[config.mk]
export PLATFORM = ihp-sg13g2
export DESIGN_NAME = display_scan_ctrl
export DESIGN_NICKNAME = d
export VERILOG_FILES = /design/src/rtl/display_scan_ctrl.sv
export SDC_FILE = /design/constraint.sdc
export NUM_CORES = 1
export LEC_CHECK = 0
export ABC_AREA = 1
export BUFFER_PORTS_ARGS = -buffer_cell sg13g2_buf_2
export CAP_MARGIN = 0
export CORE_MARGIN = 20
export CORE_UTILIZATION = 49
export DETAILED_ROUTE_END_ITERATION = 10
export PLACE_DENSITY = 0.76
export SLEW_MARGIN = 0
export SYNTH_ARGS = -nofsm -noshare
export SYNTH_HDL_FRONTEND = slang
export SYNTH_SLANG_ARGS = --single-unit
[constraint.sdc]
create_clock -name clk -period 1.2 [get_ports clk]
set_input_delay 0 -clock clk [delete_from_list [all_inputs] [get_ports clk]]
set_output_delay 0 -clock clk [all_outputs]
set_load 0.05 [all_outputs]
[src/rtl/display_scan_ctrl.sv]
// Time-multiplexing scan controller for an up-to-8-digit seven-segment display.
// Walks sel from NUM_DIGITS-1 down to 0, one slot of REFRESH_DIV cycles per digit.
// Each slot opens with DEAD_CYCLES all-dark guard cycles. The slot's anode/dp
// decision is then latched once and held for the remainder of the slot.
//
// Ports:
//   clk, reset   - clock, asynchronous active-high reset
//   en           - scan enable; low forces the display dark and restarts the scan
//   lz_en        - leading-zero suppression enable (digit 0 is never suppressed)
//   blank_mask   - per-digit forced blanking
//   dp_mask      - per-digit decimal point enable
//   digit_in     - digit value returned by the external mux for the current sel
//   sel          - digit select to the mux (registered)
//   an           - active-low anode enables (registered)
//   dp_n         - active-low decimal point (registered)
//   slot_tick    - pulse on the last cycle of every completed slot
//   frame_done   - pulse on the last cycle of a completed digit-0 slot
module display_scan_ctrl #(
   parameter int unsigned NUM_DIGITS  = 8,
   parameter int unsigned REFRESH_DIV = 100000,
   parameter int unsigned DEAD_CYCLES = 2
) (
   input  logic       clk,
   input  logic       reset,
   input  logic       en,
   input  logic       lz_en,
   input  logic [7:0] blank_mask,
   input  logic [7:0] dp_mask,
   input  logic [3:0] digit_in,
   output logic [2:0] sel,
   output logic [7:0] an,
   output logic       dp_n,
   output logic       slot_tick,
   output logic       frame_done
);

   localparam int unsigned CNT_W = (REFRESH_DIV > 1) ? $clog2(REFRESH_DIV) : 1;
   localparam logic [CNT_W-1:0] CNT_LAST = CNT_W'(REFRESH_DIV - 1);
   localparam logic [CNT_W-1:0] CNT_PRE  = CNT_W'(REFRESH_DIV - 2);
   localparam logic [CNT_W-1:0] CNT_GEND = CNT_W'(DEAD_CYCLES - 1);
   localparam logic [2:0]       SEL_MAX  = 3'(NUM_DIGITS - 1);

   typedef enum logic [1:0] {
      IDLE  = 2'd0,
      GUARD = 2'd1,
      ON    = 2'd2
   } state_t;

   state_t           state, state_d;
   logic [CNT_W-1:0] cnt, cnt_d;
   logic             seen_nz, seen_nz_d;
   logic [2:0]       sel_d;
   logic [7:0]       an_d;
   logic             dp_n_d;
   logic             slot_tick_d;
   logic             frame_done_d;
   logic             blank;

   // State and output registers
   always_ff @(posedge clk or posedge reset) begin
      if (reset) begin
         state      <= IDLE;
         cnt        <= '0;
         seen_nz    <= 1'b0;
         sel        <= SEL_MAX;
         an         <= 8'hFF;
         dp_n       <= 1'b1;
         slot_tick  <= 1'b0;
         frame_done <= 1'b0;
      end else begin
         state      <= state_d;
         cnt        <= cnt_d;
         seen_nz    <= seen_nz_d;
         sel        <= sel_d;
         an         <= an_d;
         dp_n       <= dp_n_d;
         slot_tick  <= slot_tick_d;
         frame_done <= frame_done_d;
      end
   end

   // Next-state and next-output logic
   always_comb begin
      state_d      = state;
      cnt_d        = cnt;
      seen_nz_d    = seen_nz;
      sel_d        = sel;
      an_d         = an;
      dp_n_d       = dp_n;
      slot_tick_d  = 1'b0;
      frame_done_d = 1'b0;

      // Digit 0 is exempt from suppression so a zero value always shows one digit
      blank = blank_mask[sel] |
              (lz_en & (sel != 3'd0) & ~seen_nz & (digit_in == 4'd0));

      if (!en) begin
         state_d   = IDLE;
         cnt_d     = '0;
         seen_nz_d = 1'b0;
         sel_d     = SEL_MAX;
         an_d      = 8'hFF;
         dp_n_d    = 1'b1;
      end else begin
         unique case (state)
            IDLE: begin
               state_d = GUARD;
               cnt_d   = '0;
               sel_d   = SEL_MAX;
               an_d    = 8'hFF;
               dp_n_d  = 1'b1;
            end
            GUARD: begin
               cnt_d = cnt + CNT_W'(1);
               if (cnt == CNT_GEND) begin
                  state_d   = ON;
                  an_d      = 8'hFF;
                  an_d[sel] = blank;
                  dp_n_d    = blank | ~dp_mask[sel];
                  seen_nz_d = seen_nz | (digit_in != 4'd0);
               end
            end
            ON: begin
               if (cnt == CNT_LAST) begin
                  state_d = GUARD;
                  cnt_d   = '0;
                  an_d    = 8'hFF;
                  dp_n_d  = 1'b1;
                  if (sel == 3'd0) begin
                     sel_d     = SEL_MAX;
                     seen_nz_d = 1'b0;
                  end else begin
                     sel_d = sel - 3'd1;
                  end
               end else begin
                  cnt_d = cnt + CNT_W'(1);
                  // Pulses are registered, so they are raised one cycle early
                  if (cnt == CNT_PRE) begin
                     slot_tick_d  = 1'b1;
                     frame_done_d = (sel == 3'd0);
                  end
               end
            end
            default: begin
               state_d = IDLE;
               cnt_d   = '0;
               sel_d   = SEL_MAX;
               an_d    = 8'hFF;
               dp_n_d  = 1'b1;
            end
         endcase
      end
   end

endmodule
# Yosys cells after proc, flatten, opt, wreduce, memory -nomap -nowiden
# Cells that the tools add are included.
word_totals:
  reg_bits: 34
  output_inout_bits: 14
classes:
  n_addsub: 2
  order_cmp: 2
  n_eq_ne: 10
  n_mux: 38
  bitwise_logic: 10
  reduce_logical: 9
ops:
  columns: ["cell", "n"]
  rows:
  - ["17-bit equality test, second input constant", 2]
  - ["17-bit 2-to-1 mux", 2]
  - ["17-bit one-hot mux with 2 select lines", 1]
  - ["8-bit 2-to-1 mux", 3]
  - ["1-bit 2-to-1 mux", 18]
  - ["17-bit by 1-bit adder with 17-bit output, second input constant", 1]
  - ["17-bit by 1-bit equality test with 1-bit output, second input constant", 1]
  - ["8-bit one-hot mux with 2 select lines", 1]
  - ["3-bit 2-to-1 mux", 3]
  - ["3-bit != test, second input constant", 3]
  - ["8-bit NOT", 1]
  - ["8-bit bitwise OR", 1]
  - ["1-bit binary-select mux with 3-bit select", 2]
  - ["2-bit 2-to-1 mux", 3]
  - ["2-bit one-hot mux with 3 select lines", 1]
  - ["3-bit one-hot mux with 2 select lines", 1]
  - ["4-bit zero test", 1]
  - ["3-bit by 4-bit less-than comparator with 1-bit output, second input constant", 1]
  - ["1-bit one-hot mux with 2 select lines", 2]
  - ["2-bit AND reduction", 2]
  - ["4-bit AND reduction", 1]
  - ["4-bit nonzero test", 1]
  - ["1-bit AND", 3]
  - ["1-bit demux with 3-bit select", 1]
  - ["12 further kinds", 15]

# Depth between registers and ports, before layout
# Gate-level depths: netlist (run 1).
depth:
  word_depth: 9
  mapped_depth: 12
  depth_no_buf: 12

# Least setup slack after synthesis (run 1)
# No wires, ideal clock.
synth_timing:
  kind: "register to register"
  from: "reg sel[2]"
  to: "reg an[1]"
  setup_ns: 0.130
  t_arrival_ns: 1.223
  slack_ns: -0.153
  path_stages_with_launch: 8
  path_buffers: 0
  path_cell_list: "dfrbpq_1 > inv_1 > nor2_1 > a221oi_1 > nand4_1 > nor2b_1 > nand2_1 > o21ai_1"
synth_between:
  elab_chain_cells: 9
  word_cells_on_any_way: 17
  classes_between: "2 x order compare; 7 x mux; 6 x bitwise; 2 x reduce/logical"
synth_lines:
  columns: ["item", "line_no", "source"]
  rows:
  - ["start: declaration", "30", "output logic [2:0] sel,"]
  - ["start signal: assignment", "74", "sel <= sel_d;"]
  - ["3-bit by 4-bit less-than comparator with 1-bit output (implied by the code), or another cell as far along", "118", "an_d[sel] = blank;"]
  - ["1-bit logical AND (implied by the code) / 1-bit AND (equally long branches)", "118, 95", null]
  - ["1-bit 2-to-1 mux (implied by the code) / 1-bit AND (equally long branches)", "118, 95", null]
  - ["1-bit demux with 3-bit select / 1-bit AND (equally long branches)", "118, 95", null]
  - ["8-bit NOT (no line) / 1-bit bitwise OR (equally long branches)", null, null]
  - ["8-bit bitwise OR (no line) (*)", null, null]
  - ["8-bit 2-to-1 mux (*)", "115", "if (cnt == CNT_GEND) begin"]
  - ["8-bit one-hot mux with 2 select lines (*)", "105", "unique case (state)"]
  - ["8-bit 2-to-1 mux (*)", "97", "if (!en) begin"]
  - ["end signal: assignment", "75", "an <= an_d;"]
  - ["end: declaration", "31", "output logic [7:0] an,"]
# Every way passes the cells marked *; elsewhere a longest branch is shown, timed or not. The select of a mux whose other input is x is not followed.
# A chain may end at the register's enable or synchronous reset.

# Worst setup path in the final report (run 1)
layout_timing:
  from: "reg cnt[5]"
  to: "reg an[6]"
layout_between:
  elab_chain_cells: 3
  word_cells_on_any_way: 5
  classes_between: "4 x eq/ne; 1 x reduce/logical"
layout_lines:
  columns: ["item", "line_no", "source"]
  rows:
  - ["start: declaration", "50", "logic [CNT_W-1:0] cnt, cnt_d;"]
  - ["start signal: assignment", "72", "cnt <= cnt_d;"]
  - ["17-bit by 1-bit equality test with 1-bit output / 17-bit equality test (equally long branches)", "115, 124", null]
  - ["3-bit != test (no line)", null, null]
  - ["2-bit AND reduction (no line) (*)", null, null]
# Every way passes the cells marked *; elsewhere a longest branch is shown, timed or not.

==> reports/qor.yml, run 1 <==
outcome:
  status: "complete, but fails checks"
  violations: "setup timing"
sta:
  clock.fmax_ghz: 0.805
  setup_viol: 13
  drv_fanout: 0
  fin_crit_ps: 1240
  rsz0062_at_grt: "true"
  fin_crit_sh: 1.03
  fin_skew_ps: 7.74
  worst_pin_slew_ps: 243
  final_max_slew_viol_count: 0
  final.setup.tns_ps: -254
  max-slew-margin-rel: 0.903
  hold_violations: 0
  fin_ws_ps: -42.0
critical_path:
  endpoint_kind: "flip-flop"
  critPathTopFamily: "simple AND/OR/NAND/NOR gates"
  ff2ff_setup_slack_ps: -40
  worstSetupPathType: "flip-flop to flip-flop"
  slowest_stage: "dfrbpq_1"
  path_buf_inv: 4
  r2r_end: "an[6]"
  cp_data_arrival_time_ps: 1330
  cp_max_fo: 7
  cpMostUsedCell: "inv_1"
  critPathMaxStageDelay_ps: 190
  rr_startpoint: "cnt[5]"
  startpoint_type: "flip-flop"
  startpoint: "cnt[5]"
  critical_path_required_ps: 1290
  cp_cell_sequence: "inv_2 -> nand2b_1 -> nor2_2 -> inv_1 -> nor3_1 -> nand4_1 -> nand2_1 -> inv_1 -> nand2_2 -> buf_8 -> nand3_1 -> o21ai_1"
  worst_r2r_path_depth: 12
synthesis:
  synth_nets: 236
  synth_area_leader_cell: "dfrbpq_1"
  yosysSeqAreaShare: 0.529
  yosysUniqueCellTypes: 24
  ys_seq_elements: 34
  ys.flop_type: "dfrbpq_1"
  synthCells: 212
  syn_area_um2: 3150
  netlist.area_leader.share: 0.529
  yosysWarningCount: 1
  synthTopCellsByArea: "dfrbpq_1, inv_1, nor2_1"
  syn_area_per_cell_um2: 14.8
clock_tree:
  root_buffer: "buf_4"
  clkTransAtPathRegs_ps: 40
  insertion_delay_ps: 220
  cts_buffer_depth: 2
  cts_buffers: 9
  cts_tree: "done"
  h-tree-depth: 3
  clkSinkCount: 34
placement:
  place_inst: 306
  dp_hpwl_um: 5320
  io_buffers: 37
  gp_congestion: 0.475
job:
  cap_violations: 0
floorplan:
  taps: 0
  die_h_um: 120
  io_pins: 38
  core_area_um2: 6020
  die_w_um: 120
  rows: 20
  start_util: 0.523
  dieArea_um2: 14400
power_and_ir_drop:
  vdd_drop_max_uv: 5190
  p_switching_uw: 437
  power_frac_clock: 0.233
  seq_power_share: 0.654
  power_frac_comb: 0.113
  intPower_uw: 1990
  power_density_nw_per_um2: 558
  cellLeakagePower_uw: 0.128
  switching_share: 0.180
routing:
  wl_metal3_um: 2650
  metal2Wirelength_um: 3810
  firstDrtPassIters: 4
  drc: 0
  via_per_inst: 5.44
  num_vias: 1829
  metal4_length_um: 211
  drt_iter0_drc: 102
  wl_um: 6680
  ant_nets: 0
  wl_per_cell_um: 19.9
  routed.top_layer: "Metal4"
grt:
  antenna_found_initial: 0
  grt_pass1_wl_um: 10500
  grt_util_all_layers: 0.0662
  grt_overflow: 0
  grt_pass1_vias: 1841
  grt_max_degree: 9
min_path:
  hold_path_class: "input pin to flip-flop"
  min-delay-start: "en"
  holdPathEnd: "state[0]"
  hold_depth: 3
finish:
  area_growth_syn_to_layout_pct: 38.3
  n_antenna_cell: 0
  nNetsFinal: 356
  layout-drive-gt1-share: 0.277
  utilization: 0.723
  final_cells: 336
routing by layer:
| layer | up-vias | GRT usage |
|---|---|---|
| Metal2 | 809 | 0.180 |
| Metal5 | - | 0 |
| Metal3 | 38 | 0.0955 |
| Metal4 | 0 | 0 |
| Metal1 | 982 | - |
cells in the mapped netlist (2+ instances only):
cell	count
nand4_1	8
inv_1	40
nand2_1	16
o21ai_1	15
a22oi_1	4
a21oi_1	6
buf_1	3
nor4_1	5
nand2_2	5
nor2b_1	6
nand3_1	12
nor3_2	2
dfrbpq_1	34
nor2_1	26
a221oi_1	2
nor3_1	20
worst register-to-register path, stage delays in order, from the launching register on:
cell and delay (ps):
dfrbpq_1 190, inv_2 30, nand2b_1 80, nor2_2 80
inv_1 40, nor3_1 80, nand4_1 110, nand2_1 90
inv_1 60, nand2_2 80, buf_8 110, nand3_1 100
o21ai_1 70
placed cells by master, fill, tap and decap left out:
master and count:
inv_4 1, nor2b_2 3, dfrbpq_2 7, buf_2 41, nand2_1 13, buf_1 67
nor3_1 18, nor2b_1 4, buf_8 4, nand3b_1 1, o21ai_1 15, or2_1 1
inv_1 39, nor2_2 7, inv_2 6, and4_1 1, nand3_1 12, nor4_2 2
a22oi_1 4, nand2_2 8, dfrbpq_1 27, a21oi_2 1, xnor2_1 1, nand2b_1 1
nor2_1 20, nand4_1 8, buf_4 9, nor3_2 4, a21oi_1 5, a221oi_1 2
mux2_1 1, nor4_1 3
per-stage QoR:
stage          setup slack, ps  cell area (µm²)  power (µW)  hold slack (ps)
3_5_place_dp             -56.2             3930        1840              239
6_report                 -42.0             4350        2430             14.5
5_1_grt                   -173             4350        2520            0.137
3_3_place_gp             -1.87             3930        1840              238
4_1_cts                  -58.6             4200        2420             1.95
2_1_floorplan            -76.7             3160        1730              129
sequential cells by signal (all words and copies together), names as in the netlist:
| register | cells |
|---|---|
| state | 2 |
| cnt | 17 |
| frame_done | 1 |
| an | 8 |
| dp_n | 1 |
| seen_nz | 1 |
| slot_tick | 1 |
| sel | 3 |
final cells by class:
class	count	area, µm²
Multi-Input combinational cell	135	1320
Fill cell	294	1670
Timing Repair Buffer	112	953
Clock inverter	6	32.7
Clock buffer	9	131
Sequential cell	34	1680
Inverter	40	234
power groups by stage:
stage | Sequential (µW) | Combinational, µW | Clock [µW]
detailed placement | 1610 | 236 | 0
finish | 1590 | 275 | 565
CTS | 1590 | 252 | 579
global route | 1590 | 299 | 626
global placement | 1610 | 232 | 0
floorplan | 1610 | 123 | 0
logic make-up (layout without fill, tap and decap cells):
logic type / after synthesis / after routing / synth area share
xor+xnor: 1 / 1 / 0.00461
compound gates: 27 / 27 / 0.0835
buf+inv: 43 / 167 / 0.0761
mux: 1 / 1 / 0.00576
simple gates: 106 / 106 / 0.301
flops: 34 / 34 / 0.529
worst max path at each step:
stage	end	cells past startpoint	slack (ps)
after detailed placement	cnt[16]	9	-60
after global placement	cnt[16]	9	-2
final	an[6]	12	-40
after global routing	cnt[16]	9	-170
after CTS	cnt[16]	9	-60
after floorplan	cnt[16]	9	-80
repair_timing:
| item | CTS | global route |
|---|---|---|
| resized for setup | 11 | 20 |
| endpoints found under the setup margin | 12 | 26 |
| setup buffers | 7 | 11 |
| hold buffers | 0 | 0 |
| pin swaps | 5 | 11 |
No activity file was read; power rests on OpenSTA's default activity.
==> run 2: changes to the inputs <==
--- a/config.mk
+++ b/config.mk
@@ -8,7 +8,7 @@
 export ABC_AREA = 1
 export BUFFER_PORTS_ARGS = -buffer_cell sg13g2_buf_2
 export CAP_MARGIN = 0
-export CORE_MARGIN = 20
+export CORE_MARGIN = 18
 export CORE_UTILIZATION = 49
 export DETAILED_ROUTE_END_ITERATION = 10
 export PLACE_DENSITY = 0.76
==> reports/qor.yml, run 2 (synthesized netlist as in run 1, its figures left out) <==
outcome:
  status: "complete, but fails checks"
  violations: "setup timing"
sta:
  max-slew-margin-rel: 0.908
  setup_viol: 19
  drv_fanout: 0
  final.setup.tns_ps: -1470
  fin_skew_ps: 9.70
  fin_crit_sh: 1.10
  rsz0062_at_grt: "true"
  final_max_slew_viol_count: 0
  fin_ws_ps: -125
  worst_pin_slew_ps: 231
  hold_violations: 0
  clock.fmax_ghz: 0.755
  fin_crit_ps: 1330
finish:
  top_register: "cnt"
  layout-drive-gt1-share: 0.314
  mostFrequentLayoutCells: "buf_1, buf_2, inv_1, dfrbpq_1, nor2_1"
  final_common_cell: "buf_1"
  n_antenna_cell: 0
  fillers: 284
  largest_reg_flops: 17
  nNetsFinal: 358
  area_growth_syn_to_layout_pct: 39.9
  design_area_um2: 4400
  reg_top3: "cnt: 17 flops, an: 8 flops, sel: 3 flops"
  seq_area_um2: 1680
  multiInputGateArea_um2: 1350
placement:
  gp_congestion: 0.504
  placed_area_um2: 3910
  dp_hpwl_um: 4970
  io_buffers: 37
critical_path:
  path_buf_inv: 3
  worstSetupPathType: "flip-flop to flip-flop"
  rr_startpoint: "cnt[6]"
  cpMostUsedCell: "nand2_2"
  startpoint_type: "flip-flop"
  endpoint_kind: "flip-flop"
  critPathMaxStageDelay_ps: 200
  worst_r2r_path_depth: 11
  slowest_stage: "dfrbpq_1"
  cp_max_fo: 8
  ff2ff_setup_slack_ps: -130
  cp_cell_sequence: "nand2b_1 -> nor2_2 -> inv_1 -> nor3_1 -> nand4_1 -> nand2_2 -> inv_2 -> nand2_2 -> buf_8 -> nand2_1 -> o21ai_1"
  cp_data_arrival_time_ps: 1410
  critPathTopFamily: "simple AND/OR/NAND/NOR gates"
  startpoint: "cnt[6]"
  path_depth: 11
  critical_path_required_ps: 1290
  r2r_end: "an[1]"
  endpoint: "an[1]"
job:
  cap_violations: 0
routing:
  ant_nets: 0
  drc: 0
  firstDrtPassIters: 4
  drt_iter0_drc: 138
  num_vias: 1815
  wl_per_cell_um: 20.4
  metal4_length_um: 207
  via_per_inst: 5.37
  metal2Wirelength_um: 4070
  wl_metal3_um: 2610
  wl_um: 6890
min_path:
  hold_depth: 4
  hold_path_class: "input pin to flip-flop"
floorplan:
  rows: 20
  dieArea_um2: 13500
  die_h_um: 116
  io_pins: 38
  core_area_um2: 6020
  start_util: 0.523
  die_w_um: 116
  taps: 0
power_and_ir_drop:
  power_density_nw_per_um2: 557
  cellLeakagePower_uw: 0.126
  vdd_drop_max_uv: 5240
grt:
  antenna_found_initial: 0
  grt_pass1_wl_um: 10900
  grt_max_degree: 9
  grt_overflow: 0
  grt_pass1_vias: 1822
  grt_util_all_layers: 0.0715
clock_tree:
  cts_buffer_depth: 2
  cts_tree: "done"
  insertion_delay_ps: 220
  root_buffer: "buf_4"
  clkTransAtPathRegs_ps: 50
  clkSinkCount: 34
  h-tree-depth: 3
  cts_buffers: 9
==> run 2: cell count changes in the layout (fill, tap and decap cells not counted), moves of 2 or more <==
cell,previous run,this run
buf_2,41,47
buf_1,67,63
nor3_1,18,14
nor3_2,4,8
inv_1,39,36
nor2_1,20,17
nor2_2,7,10
inv_2,6,8
==> run 2: how the worst min path moves through the flow <==
stage           from  endpoint  slack (ps)
2_1_floorplan     en  state[0]         130
3_3_place_gp      en  state[0]         210
3_5_place_dp      en  state[0]         210
4_1_cts           en   seen_nz          70
5_1_grt        reset  state[1]         100
6_report          en   seen_nz          90
==> run 2: metrics by stage <==
step	setup WS, ps	util	power [µW]	hold WS, ps	std cells
global route	-253	0.731	2550	98.8	338
finish	-125	0.731	2450	94.2	338
floorplan	-76.7	-	1730	129	212
detailed placement	-43.4	0.650	1840	213	303
CTS	-45.7	0.702	2440	67.8	327
global placement	-16.2	0.650	1840	215	303
==> run 2: power breakdown <==
part | internal (µW) | switching [µW]
logic | 133 | 157
registers | 1580 | 12.8
clock network | 290 | 283
==> run 2: worst register-to-register path, stage delays in order, from the launching register on <==
cell and delay (ps):
dfrbpq_1 200, nand2b_1 130, nor2_2 90, inv_1 50, nor3_1 110, nand4_1 160
nand2_2 80, inv_2 40, nand2_2 70, buf_8 110, nand2_1 70, o21ai_1 90
==> run 2: layer usage <==
layer | GRT usage | up-vias | share of wire
Metal1 | - | 981 | -
Metal5 | 0 | - | 0
Metal3 | 0.101 | 52 | 0.38
Metal4 | 0 | 0 | 0.030
Metal2 | 0.198 | 782 | 0.59
==> run 2: final cells by class <==
type | count | area share
sequential | 34 | 0.381
clock buffer | 9 | 0.0297
clock inverter | 6 | 0.00742
multi-input combinational | 135 | 0.306
timing repair buffer | 114 | 0.220
inverter | 40 | 0.0552
==> run 2: timing repair <==
action	CTS	global route
setup buffers	8	11
hold buffers	1	0
hold endpoints to repair	1	0
resized for setup	19	24
pin swaps	7	7
setup endpoints to repair	13	25
==> run 3: changes to the inputs <==
--- a/config.mk
+++ b/config.mk
@@ -6,12 +6,12 @@
 export NUM_CORES = 1
 export LEC_CHECK = 0
 export ABC_AREA = 1
-export BUFFER_PORTS_ARGS = -buffer_cell sg13g2_buf_2
+export BUFFER_PORTS_ARGS = -buffer_cell sg13g2_buf_4
 export CAP_MARGIN = 0
 export CORE_MARGIN = 18
 export CORE_UTILIZATION = 49
 export DETAILED_ROUTE_END_ITERATION = 10
-export PLACE_DENSITY = 0.76
+export PLACE_DENSITY_LB_ADDON = 0.12
 export SLEW_MARGIN = 0
 export SYNTH_ARGS = -nofsm -noshare
 export SYNTH_HDL_FRONTEND = slang
==> reports/qor.yml, run 3 (synthesized netlist as in run 1, its figures left out) <==
outcome:
  status: "complete, but fails checks"
  violations: "setup timing"
finish:
  mostFrequentLayoutCells: "buf_1, buf_4, inv_1, dfrbpq_1, nor2_1"
  top_register: "cnt"
  area_growth_syn_to_layout_pct: 49.5
  layout-drive-gt1-share: 0.312
  final_common_cell: "buf_1"
  reg_top3: "cnt: 17 flops, an: 8 flops, sel: 3 flops"
  nNetsFinal: 369
  n_antenna_cell: 0
  largest_reg_flops: 17
clock_tree:
  cts_buffers: 9
  h-tree-depth: 3
  root_buffer: "buf_4"
  insertion_delay_ps: 220
  clkSinkCount: 34
  cts_buffer_depth: 2
  clkTransAtPathRegs_ps: 40
  cts_tree: "done"
sta:
  final.setup.tns_ps: -799
  worst_pin_slew_ps: 216
  final_max_slew_viol_count: 0
  rsz0062_at_grt: "true"
  fin_ws_ps: -142
  fin_skew_ps: 6.43
  setup_viol: 14
  whs_ps: 100
  fin_crit_ps: 1340
  hold_violations: 0
  max-slew-margin-rel: 0.914
  drv_fanout: 0
  fin_crit_sh: 1.12
  clock.fmax_ghz: 0.745
routing:
  num_vias: 1826
  wl_per_cell_um: 20.1
  ant_nets: 0
  firstDrtPassIters: 4
  drc: 0
  drt_iter0_drc: 119
  via_per_inst: 5.23
  wl_um: 7010
grt:
  grt_util_metal3: 0.106
  grt_pass1_vias: 1782
  use_metal4: 0
  grt_overflow: 0
  grt_pass1_wl_um: 10600
  grt_max_degree: 9
  metal2_usage: 0.183
  grt_util_all_layers: 0.0697
  busiest_layer: "Metal2"
  antenna_found_initial: 0
placement:
  io_buffers: 37
  gp_congestion: 0.486
  dp_hpwl_um: 5220
min_path:
  min-delay-start: "en"
  hold_path_class: "input pin to flip-flop"
floorplan:
  die_w_um: 116
  io_pins: 38
  core_area_um2: 6020
  taps: 0
  dieArea_um2: 13500
  die_h_um: 116
  rows: 20
  start_util: 0.523
power_and_ir_drop:
  intPower_uw: 2030
  power_frac_comb: 0.129
  switching_share: 0.182
  cellLeakagePower_uw: 0.112
  seq_power_share: 0.641
  power_frac_clock: 0.230
  p_switching_uw: 451
  power_density_nw_per_um2: 527
  vdd_drop_max_uv: 4550
critical_path:
  startpoint_type: "flip-flop"
  rr_startpoint: "cnt[0]"
  cp_data_arrival_time_ps: 1450
  cp_max_fo: 4
  worstSetupPathType: "flip-flop to flip-flop"
  startpoint: "cnt[0]"
  endpoint_kind: "flip-flop"
  critical_path_required_ps: 1310
job:
  cap_violations: 0
-- run 3: cell types whose count changed in the layout (fill, tap and decap cells not counted), moves of 3 or more --
| cell | change |
|---|---|
| buf_1 | +10 |
| buf_2 | -37 |
| buf_4 | +37 |
| nand2_1 | -3 |
| nand2_2 | +3 |
| nor3_1 | +3 |
| nor3_2 | -3 |
-- run 3: what timing repair did --
action,4_1_cts,5_1_grt
setup buffers,8,16
resized for setup,13,36
pin swaps,2,16
hold buffers,1,0
hold endpoints to repair,1,0
endpoints found under the setup margin,16,25
-- run 3: layout make-up --
cell class	count	area, µm²
inverter	40	245
multi-input combinational	135	1350
clock buffer	9	131
timing repair buffer	125	1270
fill	278	1320
clock inverter	6	32.7
sequential	34	1680
-- run 3: power by group through the flow --
stage	Combinational [µW]	Sequential (µW)	Clock [µW]
finish	320	1590	571
detailed placement	246	1610	0
global placement	243	1610	0
global route	349	1590	630
CTS	277	1590	580
floorplan	123	1610	0
-- run 3: stage by stage --
stage               worst slack (ps)  std cells   util  instance area [µm²]  power, µW
floorplan                      -76.7        212      -                 3160       1730
global placement               -44.6        309  0.687                 4140       1850
detailed placement             -77.0        309  0.687                 4140       1850
CTS                            -81.4        333  0.737                 4440       2450
global route                    -211        349  0.781                 4700       2570
finish                          -142        349  0.781                 4700       2480
-- run 3: final timing paths --
| path | slack, ps | cells past startpoint | endpoint |
|---|---|---|---|
| min in group asynchronous | 150 | 2 | cnt[14] |
| max | -140 | 10 | cnt[16] |
| min reg2reg | 290 | 2 | dp_n |
| max reg2reg | -140 | 10 | cnt[16] |
| max in group asynchronous | 760 | 3 | frame_done |
| min | 100 | 4 | seen_nz |
-- run 3: worst max-delay path, stage by stage, from the launching register on --
cell and delay, ps:
dfrbpq_2 200, nand2_2 60, nor2_2 100, nand4_1 130, buf_2 120, nor3_2 80, nand4_1 160, nor3_2 170
nand2_2 80, nand2_2 30, nor2b_2 90
-- run 3: metal layers --
layer,vias up,share of wire,wire (µm)
Metal4,0,0.021,144
Metal5,-,0,0
Metal2,797,0.58,4050
Metal1,1007,-,-
Metal3,22,0.40,2810
